$ cat config.mk
export PLATFORM = ihp-sg13g2
export DESIGN_NAME = filtro_sensores
export DESIGN_NICKNAME = d
export VERILOG_FILES = /design/src/rtl/filtro_sensores.sv
export SDC_FILE = /design/constraint.sdc
export NUM_CORES = 1
export LEC_CHECK = 0
export ABC_CLOCK_PERIOD_IN_PS = 3400
export BUFFER_PORTS_ARGS = -buffer_cell sg13g2_buf_2
export CORE_UTILIZATION = 52
export DETAILED_ROUTE_END_ITERATION = 10
export GPL_ROUTABILITY_DRIVEN = 1
export GPL_TIMING_DRIVEN = 0
export HOLD_SLACK_MARGIN = 0.06
export PLACE_DENSITY = 0.73
export SYNTH_ARGS = -nofsm -noshare
export SYNTH_HDL_FRONTEND = slang
export SYNTH_SLANG_ARGS = --single-unit
$ cat constraint.sdc
create_clock -name clock -period 3.4 [get_ports clock]
set_input_delay 0.51 -clock clock [delete_from_list [all_inputs] [get_ports clock]]
set_output_delay 0.51 -clock clock [all_outputs]
set_load 0.05 [all_outputs]
$ cat src/rtl/filtro_sensores.sv
// Input conditioning for the irrigation controller: two-flop synchroniser, per-channel
// stability filter gated by a sample strobe, and water-level code validation with fault latch.
module filtro_sensores #(
  parameter int ESTAVEL_CICLOS = 4,
  parameter int FALHA_CICLOS   = 6
) (
  input  logic       clock,
  input  logic       reset_n,
  input  logic       amostra,
  input  logic       umidadeAr,
  input  logic       umidadeSolo,
  input  logic       temperatura,
  input  logic [2:0] nivelDagua,
  output logic       umidadeArFilt,
  output logic       umidadeSoloFilt,
  output logic       temperaturaFilt,
  output logic [2:0] nivelFilt,
  output logic       falhaSensor,
  output logic       atualizado
);

  localparam logic [3:0] EST_N = 4'(ESTAVEL_CICLOS);
  localparam logic [3:0] FAL_N = 4'(FALHA_CICLOS);

  typedef enum logic [1:0] {
    ESTAVEL,
    CONFIRMANDO,
    INVALIDO
  } estado_t;

  logic [5:0] sync1_q, sync1_d;
  logic [5:0] sync2_q, sync2_d;
  logic [2:0] bin_filt_q, bin_filt_d;
  logic [3:0] bin_cnt_q [3];
  logic [3:0] bin_cnt_d [3];
  estado_t    estado_q, estado_d;
  logic [2:0] nivel_q, nivel_d;
  logic [2:0] cand_q, cand_d;
  logic [3:0] cnt_q, cnt_d;
  logic [3:0] falha_cnt_q, falha_cnt_d;
  logic       falha_q, falha_d;
  logic       atualizado_q, atualizado_d;

  logic [2:0] smp_nivel;
  logic       smp_valido;
  logic       trata_valido;

  // Thermometer level codes: only contiguous ones from the bottom are physical.
  function automatic logic nivel_valido(input logic [2:0] c);
    return (c == 3'b000) || (c == 3'b001) || (c == 3'b011) || (c == 3'b111);
  endfunction

  always_comb begin
    sync1_d = {nivelDagua, temperatura, umidadeSolo, umidadeAr};
    sync2_d = sync1_q;
  end

  assign smp_nivel  = sync2_q[5:3];
  assign smp_valido = nivel_valido(smp_nivel);

  always_comb begin
    bin_filt_d = bin_filt_q;
    for (int i = 0; i < 3; i++) begin
      bin_cnt_d[i] = bin_cnt_q[i];
      if (amostra) begin
        if (sync2_q[i] == bin_filt_q[i]) begin
          bin_cnt_d[i] = '0;
        end else if (bin_cnt_q[i] + 4'd1 == EST_N) begin
          bin_filt_d[i] = sync2_q[i];
          bin_cnt_d[i]  = '0;
        end else begin
          bin_cnt_d[i] = bin_cnt_q[i] + 4'd1;
        end
      end
    end
  end

  always_comb begin
    estado_d     = estado_q;
    nivel_d      = nivel_q;
    cand_d       = cand_q;
    cnt_d        = cnt_q;
    falha_cnt_d  = falha_cnt_q;
    falha_d      = falha_q;
    trata_valido = 1'b0;
    if (amostra) begin
      case (estado_q)
        CONFIRMANDO: begin
          if (!smp_valido) begin
            estado_d    = INVALIDO;
            cnt_d       = '0;
            falha_cnt_d = 4'd1;
            if (FAL_N == 4'd1) falha_d = 1'b1;
          end else if (smp_nivel == cand_q) begin
            if (cnt_q + 4'd1 == EST_N) begin
              nivel_d  = cand_q;
              falha_d  = 1'b0;
              cnt_d    = '0;
              estado_d = ESTAVEL;
            end else begin
              cnt_d = cnt_q + 4'd1;
            end
          end else if (smp_nivel == nivel_q) begin
            estado_d = ESTAVEL;
            cnt_d    = '0;
          end else begin
            cand_d = smp_nivel;
            cnt_d  = 4'd1;
          end
        end
        INVALIDO: begin
          if (!smp_valido) begin
            if (falha_cnt_q < FAL_N) falha_cnt_d = falha_cnt_q + 4'd1;
            if (falha_cnt_d == FAL_N) falha_d = 1'b1;
          end else begin
            falha_cnt_d  = '0;
            trata_valido = 1'b1;
          end
        end
        default: begin
          if (!smp_valido) begin
            estado_d    = INVALIDO;
            cnt_d       = '0;
            falha_cnt_d = 4'd1;
            if (FAL_N == 4'd1) falha_d = 1'b1;
          end else begin
            trata_valido = 1'b1;
          end
        end
      endcase
      // A valid sample seen from rest (or right after bad codes) starts a fresh confirmation.
      if (trata_valido) begin
        if (smp_nivel == nivel_q) begin
          estado_d = ESTAVEL;
          cnt_d    = '0;
        end else if (EST_N == 4'd1) begin
          nivel_d  = smp_nivel;
          falha_d  = 1'b0;
          estado_d = ESTAVEL;
          cnt_d    = '0;
        end else begin
          cand_d   = smp_nivel;
          cnt_d    = 4'd1;
          estado_d = CONFIRMANDO;
        end
      end
    end
  end

  // Fault-flag transitions alone never pulse atualizado.
  assign atualizado_d = (bin_filt_d != bin_filt_q) || (nivel_d != nivel_q);

  always_ff @(posedge clock) begin
    if (!reset_n) begin
      sync1_q      <= '0;
      sync2_q      <= '0;
      bin_filt_q   <= '0;
      for (int i = 0; i < 3; i++) bin_cnt_q[i] <= '0;
      estado_q     <= ESTAVEL;
      nivel_q      <= '0;
      cand_q       <= '0;
      cnt_q        <= '0;
      falha_cnt_q  <= '0;
      falha_q      <= 1'b0;
      atualizado_q <= 1'b0;
    end else begin
      sync1_q      <= sync1_d;
      sync2_q      <= sync2_d;
      bin_filt_q   <= bin_filt_d;
      for (int i = 0; i < 3; i++) bin_cnt_q[i] <= bin_cnt_d[i];
      estado_q     <= estado_d;
      nivel_q      <= nivel_d;
      cand_q       <= cand_d;
      cnt_q        <= cnt_d;
      falha_cnt_q  <= falha_cnt_d;
      falha_q      <= falha_d;
      atualizado_q <= atualizado_d;
    end
  end

  assign umidadeArFilt   = bin_filt_q[0];
  assign umidadeSoloFilt = bin_filt_q[1];
  assign temperaturaFilt = bin_filt_q[2];
  assign nivelFilt       = nivel_q;
  assign falhaSensor     = falha_q;
  assign atualizado      = atualizado_q;

endmodule

### Word level (Yosys, flattened, before mapping)

Memories as Yosys holds them, arrays and structs flattened.
Cells that the tools add are included.

| operators by class | value |
|---|---|
| divide/modulo/power cells | 0 |
| $lt $le $gt $ge | 1 |
| equality and inequality tests | 27 |
| $mul | 0 |
| bitwise gates (word level) | 3 |
| mux-type cells | 65 |
| add/subtract/negate cells | 5 |
| shift operators | 0 |
| reduce and logical (&&, ||, !) cells | 10 |

Operators with widths:

| operator | number |
|---|---|
| $mux 4 | 24 |
| $mux 3 | 11 |
| $mux 1 | 21 |
| $add 4x1->4 const B | 5 |
| $eq 4x3->1 const B | 5 |
| $mux 2 | 6 |
| $ne 2x2->1 const B | 5 |
| $pmux 4 s2 | 1 |
| $reduce_and 7->1 | 1 |
| $eq 3x3->1 | 2 |
| $ne 3x3->1 | 2 |
| $reduce_and 5->1 | 1 |
| $logic_or 1x1->1 | 4 |
| $lt 4x3->1 const B | 1 |
| $ne 2x1->1 const B | 2 |
| $ne 4x1->1 const B | 1 |
| $ne 4x2->1 const B | 1 |
| $pmux 2 s2 | 1 |
| $eq 1x1->1 | 3 |
| $eq 3x1->1 const B | 1 |
| $eq 3x2->1 const B | 1 |
| $eq 3x3->1 const B | 1 |
| $logic_not 3->1 | 1 |
| $ne 3x1->1 const B | 1 |
| other kinds (7) | 9 |

| storage, ports and cells | value |
|---|---|
| flip-flop bits (word level) | 33 |
| logic and storage cells | 122 |
| ROM bits | 0 |
| output and inout port bits | 8 |
| memory bits (writable) | 12 |
| bits in latches | 0 |
| memories kept | 1 |

Memories:

| memory | words | width | read ports | clocked after memory_dff | write ports | line | source |
|---|---|---|---|---|---|---|---|
| bin_cnt_q | 3 | 4 | 3 | 0 | 3 | 34 | `logic [3:0] bin_cnt_q [3];` |

### Logic depth before layout (Yosys ltp)

Gate-level depths: netlist of run 1.

| logic depth | value |
|---|---|
| depth in word-level cells | 11 |
| mapped depth | 7 |

### Least setup slack after synthesis of run 1

Ideal clock, no wire load.

| timing path | value |
|---|---|
| path kind | input to register |
| start | input port amostra |
| end | register cnt_q[1] |
| stages on the path | 6 |
| slack | 2.117 ns |
| arrival time | 1.158 ns |
| data required time | 3.275 ns |
| setup time | 0.125 ns |
| cell sequence | buf_8 > inv_1 > buf_1 > a21oi_1 > nand4_1 > a21oi_1 |

| on the way | value |
|---|---|
| cells in the longest elaborated chain, start to end | 1 |

RTL lines:

| element | line | source |
|---|---|---|
| start, declared | 9 | `input logic amostra,` |
| $reduce_and 3->1 (no source line) | - |  |
| end signal, assigned | 174 | `cnt_q <= cnt_d;` |
| end, declared | 39 | `logic [3:0] cnt_q, cnt_d;` |

Every way passes these cells.
A chain may end at the register's enable or synchronous reset.

### Worst setup path in the final report of run 1

Same ends and word-level chain as after synthesis.

==> reports/metrics.yaml, run 1 <==
startpoint_type: "primary input"
cap_viol_max_count: 0
rows: 23
coreArea_um2: 7720
crit_required_ns: 3.50
wl_metal2_um: 3550
dr.pass1.iters: 4
cts_buffer_depth: 2
clk_pin_slew_ns: 0.04
dr_total_vias: 1804
hold_violations: 0
cp_slowest_cell: "a21oi_1"
post-route-drc-count: 0
gr-total-overflow: 0
num-fill-cells: 428
die-area_um2: 15400
fin_setup_tns_ns: 0
post-route-min-period_ns: 1.57
worstSkewPairLatency_ns: 0.23
cts-root-buf: "buf_4"
syn_to_final_growth_pct: 15.8
grt_pass1_vias: 1784
path_class: "primary input to register"
max_freq_mhz: 639
cts_resized: 0
grt_setup_unrepaired: "no"
leakage_nw: 197
setup_viol: 0
metal4_length_um: 156
initial_core_util_pct: 53.5
avgViaCountPerCell: 5.62
p_per_area_nw_per_um2: 207
status: "finished clean"
track_usage_pct: 6.21
cts.sinks: 45
dpl.hpwl_um: 4800
wl_metal3_um: 2790
synth_top_area_cell: "dfrbpq_1"
drive_gt1_share_pct: 9.03
die_y_um: 124
routedWlPerCell_um: 20.2
synth_top_cell_area_share_pct: 53.3
dr.first_iter.drc_count: 84
critical-path-max-stage-delay_ns: 0.25
die_w_um: 124
wl_um: 6490
syn_area_um2: 4130
ys_top_cells_by_count: "dfrbpq_1 (45), and2_1 (29), nor2_1 (22)"
synthDistinctLibCells: 27
grt_max_degree: 9
setup.worst_path.end_class: "register"
ys_seq_area_share_pct: 53.3
fin_skew_ns: 0.00812
path_cells: "buf_8, buf_1, inv_1, buf_1, buf_1, a21oi_1, nand4_1, a21oi_1"
crit_arrival_ns: 1.67
worst_pin_slew_ns: 0.349
holdWs_ns: 0.254
antenna_found_initial: 0
nWellTaps: 0
synthCells: 243
tritoncts: "built"
ir_drop_mv: 2.55
holdBufCountCts: 0
grt_pass1_wl_um: 10800
cpMostUsedCell: "buf_1"
final_cells: 321
cts_buffers: 9
place_inst: 309
ant_nets: 0
synthFlopType: "dfrbpq_1"
yosys_warnings: 2
avgSynthCellArea_um2: 17.0
hp-class: "register to register"
slew_violations: 0
nets: 329
slew_headroom_pct: 86.1
yosysMostFrequentCell: "dfrbpq_1"
diodes: 0
pin_count: 17
cp_max_fo: 8
cts_setup_buffers: 0
ctsHtreeMaxLevel: 3
ys_seq_elements: 45
post-route-period-util_pct: 46.1
drv_fanout: 0
io_buffers: 14
synthTopCellsByArea: "dfrbpq_1 (53%), and2_1 (6.4%), o21ai_1 (4.6%)"
gp_congestion: 0.466
-- layer usage --
metal	part of all wire, %	up-vias	track usage [%]
Metal2	55	799	16.5
Metal3	43	32	9.26
Metal4	2.4	0	0
Metal1	-	973	-
Metal5	0	-	0
-- path summary, 6_finish.rpt --
path / startpoint / endpoint / slack, ns / cells after the start
max: amostra / cnt_q[1]$_SDFFE_PN0P_ / 1.83 / 8
min reg2reg: sync1_q[5]$_SDFF_PN0_ / sync2_q[5]$_SDFF_PN0_ / 0.25 / 1
max reg2reg: sync2_q[5]$_SDFF_PN0_ / atualizado$_SDFF_PN0_ / 2.04 / 8
min: sync1_q[5]$_SDFF_PN0_ / sync2_q[5]$_SDFF_PN0_ / 0.25 / 1
-- cell type report --
cell class              instances  area, um^2  share of cell area [%]
plain buffers                  10         134                    2.81
clock buffers                   9         131                    2.73
clock inverters                 3        16.3                   0.341
inverters                       8        43.5                   0.910
multi-input cells             179        1740                    36.4
flip-flops and latches         45        2200                    46.1
tie cells                      45         327                    6.83
repair buffers                 22         185                    3.87
-- power breakdown --
part / switching, mW / internal, mW
clock network: 0.117 / 0.0999
logic: 0.0280 / 0.0174
registers: 0.00519 / 0.725
total: 0.150 / 0.843
-- critical path, delay by kind of cell --
kind            cells  cell delay, ns
buf+inv             5            0.65
compound gates      2            0.35
simple gates        1            0.16
-- cell usage in the layout, fill, tap and decap left out, types with 3 or more instances in the layout --
cell	synthesis	routed
dfrbpq_1	45	45
tiehi	1	45
and2_1	29	29
nor2_1	22	22
o21ai_1	21	21
a21oi_1	20	20
buf_2	0	14
buf_4	4	13
buf_1	4	12
nor2b_1	12	12
nor3_1	11	11
inv_1	8	11
xnor2_1	11	11
nand2_1	10	10
nand4_1	8	8
nand3_1	6	6
nand2b_1	6	6
mux2_1	5	5
a22oi_1	5	5
a21o_1	3	3
xor2_1	3	3
-- cell families (layout without fill, tap and decap cells) --
logic type                count (synthesis)  in the layout  synth area share [%]
buffers and inverters                    18             52                  4.30
DFF                                      45             45                  53.3
and+or+nand+nor                         110            110                  23.5
AOI/OAI and AO/OA                        50             50                  11.6
xor gates and xnor gates                 14             14                  4.92
other                                     1             45                 0.176
muxes                                     5              5                  2.20
-- registers in the layout (all words and copies together) (netlist names) --
signal	flops
falha_cnt_q	4
nivelFilt	3
atualizado	1
sync2_q	6
cand_q	3
bin_filt_q	3
estado_q	2
cnt_q	4
falhaSensor	1
sync1_q	6
bin_cnt_q	12
-- stage by stage --
stage,instance area (um^2),power (mW),setup slack (ns),util [%]
finish,4780,0.992,1.83,62.0
global route,4780,1.03,1.72,62.0
CTS,4780,1.00,1.81,62.0
detailed placement,4640,0.785,1.57,60.1
global placement,4580,0.781,1.89,59.3
floorplan,4450,0.771,2.12,-
Note: power is estimated with default switching activity, not from simulation.
==> run 2: changes to the inputs <==
- ABC_CLOCK_PERIOD_IN_PS: 3400 -> 1380
- PLACE_DENSITY: 0.73 -> 0.76
- clock period: 3.4 -> 1.38 ns (I/O delays scaled with it)
==> run 2 against run 1 <==
  * Global-route usage shrank 0.31 points
  * Combinational power grew 150%
  * Total power grew 150%
  * Wire length shrank 4.8%
  * Largest power group unchanged
  * Core utilization grew 0.094 points
  * Worst setup slack lost 1.8 ns
  * Clock skew shrank 0.0020 ns
==> reports/metrics.yaml, run 2 (synthesized netlist as in run 1, its figures left out) <==
status: "finished clean"
grt_setup_unrepaired: "no"
syn_to_final_growth_pct: 15.9
holdPathStages: 2
fin_skew_ns: 0.00608
die-area_um2: 15400
rr_worst_depth: 8
hp-class: "primary input to register"
final_cells: 321
largest_reg_flops: 12
post-route-period-util_pct: 94.4
dr.first_iter.drc_count: 58
holdWs_ns: 0.132
slew_violations: 0
avgViaCountPerCell: 5.45
grt_pass1_vias: 1753
dr.pass1.iters: 4
drv_fanout: 0
ir_drop_mv: 5.04
dr_total_vias: 1750
nets: 329
cts.sinks: 45
cp_max_fo: 8
rows: 23
largestRegisters: "bin_cnt_q x12, sync1_q x6, sync2_q x6"
max_freq_mhz: 768
gp_congestion: 0.473
post-route-util_pct: 62.1
routedWlPerCell_um: 19.2
worstSkewPairLatency_ns: 0.23
post-route-min-period_ns: 1.30
grt_max_degree: 9
ctsHtreeMaxLevel: 3
cts-root-buf: "buf_4"
slew_headroom_pct: 86.8
cts_buffers: 9
track_usage_pct: 5.90
setup.worst_path.end_class: "register"
path_class: "register to register"
crit_arrival_ns: 1.41
io_buffers: 14
place_inst: 309
tritoncts: "built"
setup_viol: 0
nWellTaps: 0
dpl.hpwl_um: 4600
gr-total-overflow: 0
worst_pin_slew_ns: 0.332
top_register: "bin_cnt_q"
multi_input_area_um2: 1750
crit_required_ns: 1.49
pin_count: 17
cap_viol_max_count: 0
ant_nets: 0
diodes: 0
p_per_area_nw_per_um2: 509
initial_core_util_pct: 53.5
die_y_um: 124
clk_pin_slew_ns: 0.05
hold_violations: 0
post-route-drc-count: 0
coreArea_um2: 7720
drive_gt1_share_pct: 9.66
holdBufCountCts: 0
p_total_mw: 2.44
cts_buffer_depth: 2
num-fill-cells: 430
grt_pass1_wl_um: 10300
final_cell_mix: "dfrbpq_1 (45), tiehi (45), and2_1 (29)"
seqCellArea_um2: 2200
wl_um: 6180
die_w_um: 124
antenna_found_initial: 0
startpoint_type: "register"
leakage_nw: 197
-- run 2: changes by cell type in the layout (fill, tap and decap cells not counted) --
cell | previous run | this run
buf_1 | 12 | 11
a21oi_1 | 20 | 19
buf_2 | 14 | 15
a21oi_2 | 0 | 1
-- run 2: layer usage --
metal / global-route usage, % / up-vias / wire length [um]
Metal2: 15.3 / 742 / 3300
Metal4: 0.0610 / 0 / 219
Metal5: 0 / - / 0
Metal1: - / 973 / -
Metal3: 9.06 / 35 / 2660
-- run 2: area by class of cell --
type	count	share of cell area [%]
flip-flops and latches	45	46.0
multi-input cells	179	36.5
tie cells	45	6.82
repair buffers	22	3.90
plain buffers	10	2.80
clock buffers	9	2.73
inverters	8	0.909
clock inverters	3	0.341
-- run 2: final timing paths --
path	startpoint	endpoint	slack, ns
worst min-delay path	nivelDagua[2]	sync1_q[5]$_SDFF_PN0_	0.13
worst max-delay path	sync2_q[4]$_SDFF_PN0_	nivelFilt[2]$_SDFF_PN0_	0.08
worst max register to register	sync2_q[4]$_SDFF_PN0_	nivelFilt[2]$_SDFF_PN0_	0.08
worst min register to register	sync1_q[5]$_SDFF_PN0_	sync2_q[5]$_SDFF_PN0_	0.25
-- run 2: through the flow --
stage               TNS (ns)  area, um^2  setup WS, ns
global placement           0        4580         0.141
global route               0        4790      0.000215
floorplan                  0        4450         0.165
detailed placement    -0.706        4640        -0.184
CTS                        0        4780        0.0355
finish                     0        4790        0.0778
-- run 2: critical path, cell delays in order, from the launching register on --
cell and delay, ns:
dfrbpq_1 0.24, nor2b_1 0.11, or2_1 0.13, buf_8 0.08, buf_2 0.11, or4_1 0.21
buf_4 0.10, mux2_1 0.14, and2_1 0.08
-- run 2: report_power, final --
part | internal (mW) | switching, mW
clock network | 0.246 | 0.281
logic | 0.0435 | 0.0684
registers | 1.79 | 0.0126
-- run 2: repair_timing --
item	CTS	global route
setup buffers	0	0
setup endpoints to repair	0	8
gates resized for setup	0	2
==> run 3: changes to the inputs <==
- ABC_CLOCK_PERIOD_IN_PS: 1380 -> 1300
- PLACE_DENSITY: 0.76 -> 0.73
- clock period: 1.38 -> 1.3 ns (I/O delays scaled with it)
==> run 3 against run 2 <==
  * Sequential share of layout area is 0.54 points lower
  * Fmax increased by 4.5%
  * Cell count up 2.2%
  * Wire length up 6.9%
  * Clock skew hardly changed
  * First-iteration DRC count grew 71%
  * Core utilization rose by 0.89 points
  * Non-clock buffer count up 7
  * Sequential power grew 6%
  * Total power up 6.7%
  * Critical endpoint is now atualizado$_SDFF_PN0_
==> reports/metrics.yaml, run 3 (synthesized netlist as in run 1, its figures left out) <==
cts-root-buf: "buf_4"
ant_nets: 0
status: "finished clean"
place_ws_ns: -0.218
wl_metal2_um: 3660
startpoint: "sync2_q[5]$_SDFF_PN0_"
nets: 336
p_total_mw: 2.60
dr.pass1.iters: 4
worst_slack_ns: 0.0541
final_cell_mix: "tiehi (45), dfrbpq_1 (42), and2_1 (29)"
p_per_area_nw_per_um2: 535
routedWlPerCell_um: 20.1
wl_metal3_um: 2810
cp_max_fo: 8
metal4_length_um: 141
die-area_um2: 15400
holdBufCountCts: 0
setup_viol: 0
dr.max_layer_used: "Metal4"
clk_pin_slew_ns: 0.05
dr_total_vias: 1808
ir_drop_mv: 6.16
cts_buffer_depth: 2
cts.sinks: 45
final_cells: 328
setup.worst_path.end_class: "register"
top_register: "bin_cnt_q"
grt_pass1_wl_um: 10700
num-fill-cells: 422
worstSkewPairLatency_ns: 0.23
pin_count: 17
rr_worst_depth: 8
slew_violations: 0
place_inst: 309
coreArea_um2: 7720
max_freq_mhz: 803
io_buffers: 14
track_usage_pct: 6.21
rows: 23
largest_reg_flops: 12
drive_gt1_share_pct: 11.0
slew_headroom_pct: 88.6
gp_congestion: 0.466
ctsHtreeMaxLevel: 3
hp-class: "primary input to register"
crit_arrival_ns: 1.34
die_w_um: 124
startpoint_type: "register"
dpl.hpwl_um: 4800
wl_um: 6610
fin_skew_ns: 0.00609
path_class: "register to register"
die_y_um: 124
nWellTaps: 0
diodes: 0
drv_fanout: 0
fin_setup_tns_ns: 0
crit-reg2reg-launch: "sync2_q[5]$_SDFF_PN0_"
gr-total-overflow: 0
leakage_nw: 194
dr.first_iter.drc_count: 99
largestRegisters: "bin_cnt_q x12, sync1_q x6, sync2_q x6"
final_common_cell: "tiehi"
cap_viol_max_count: 0
post-route-min-period_ns: 1.25
initial_core_util_pct: 53.5
crit_required_ns: 1.40
worst_pin_slew_ns: 0.287
endpoint: "atualizado$_SDFF_PN0_"
syn_to_final_growth_pct: 17.6
cts_buffers: 9
r2r_end: "atualizado$_SDFF_PN0_"
avgViaCountPerCell: 5.51
tritoncts: "built"
r2r_setup_slack_ns: 0.05
post-route-drc-count: 0
holdWs_ns: 0.118
grt_pass1_vias: 1782
post-route-period-util_pct: 95.8
grt_max_degree: 9
hold_violations: 0
antenna_found_initial: 0
[run 3: worst min path at each step]
stage | cells after the start | to | slack, ns | startpoint
floorplan | 1 | sync2_q[5]$_SDFF_PN0_ | 0.24 | sync1_q[5]$_SDFF_PN0_
global placement | 1 | sync2_q[5]$_SDFF_PN0_ | 0.25 | sync1_q[5]$_SDFF_PN0_
detailed placement | 1 | sync2_q[5]$_SDFF_PN0_ | 0.25 | sync1_q[5]$_SDFF_PN0_
CTS | 2 | sync1_q[3]$_SDFF_PN0_ | 0.11 | nivelDagua[0]
global route | 2 | sync1_q[0]$_SDFF_PN0_ | 0.09 | umidadeAr
finish | 2 | sync1_q[0]$_SDFF_PN0_ | 0.12 | umidadeAr
[run 3: critical path: stages (launching register included)]
cell      delay, ns
dfrbpq_2       0.21
nor2b_1        0.09
or2_1          0.12
buf_8          0.08
buf_4          0.09
or4_1          0.20
buf_4          0.10
nand2b_2       0.13
a21oi_1        0.09
[run 3: power by group]
group | switching (mW) | internal, mW
Clock | 0.303 | 0.261
Combinational | 0.0758 | 0.0497
Sequential | 0.0136 | 1.90
Total | 0.392 | 2.21
[run 3: per-layer routing]
layer | global-route usage, % | vias to the layer above
Metal2 | 16.5 | 794
Metal5 | 0 | -
Metal1 | - | 987
Metal4 | 0 | 0
Metal3 | 9.26 | 27
[run 3: final cells by class]
class / instances / area, um^2 / area share [%]
clock inverter: 3 / 16.3 / 0.336
sequential: 45 / 2210 / 45.5
tie: 45 / 327 / 6.72
buffer: 10 / 134 / 2.76
multi-input combinational: 179 / 1750 / 36.1
clock buffer: 9 / 131 / 2.69
inverter: 8 / 43.5 / 0.896
timing repair buffer: 29 / 245 / 5.04
[run 3: stage by stage]
stage                     utilization [%]  area [um^2]
final                                63.0         4860
after floorplan                         -         4450
after detailed placement             60.1         4640
after global placement               59.3         4580
after CTS                            62.0         4790
after global routing                 63.0         4860
[run 3: timing repair]
item	in CTS	in global routing
gates resized for setup	3	4
pin swaps	0	1
setup endpoints to repair	4	8
setup buffers	0	7
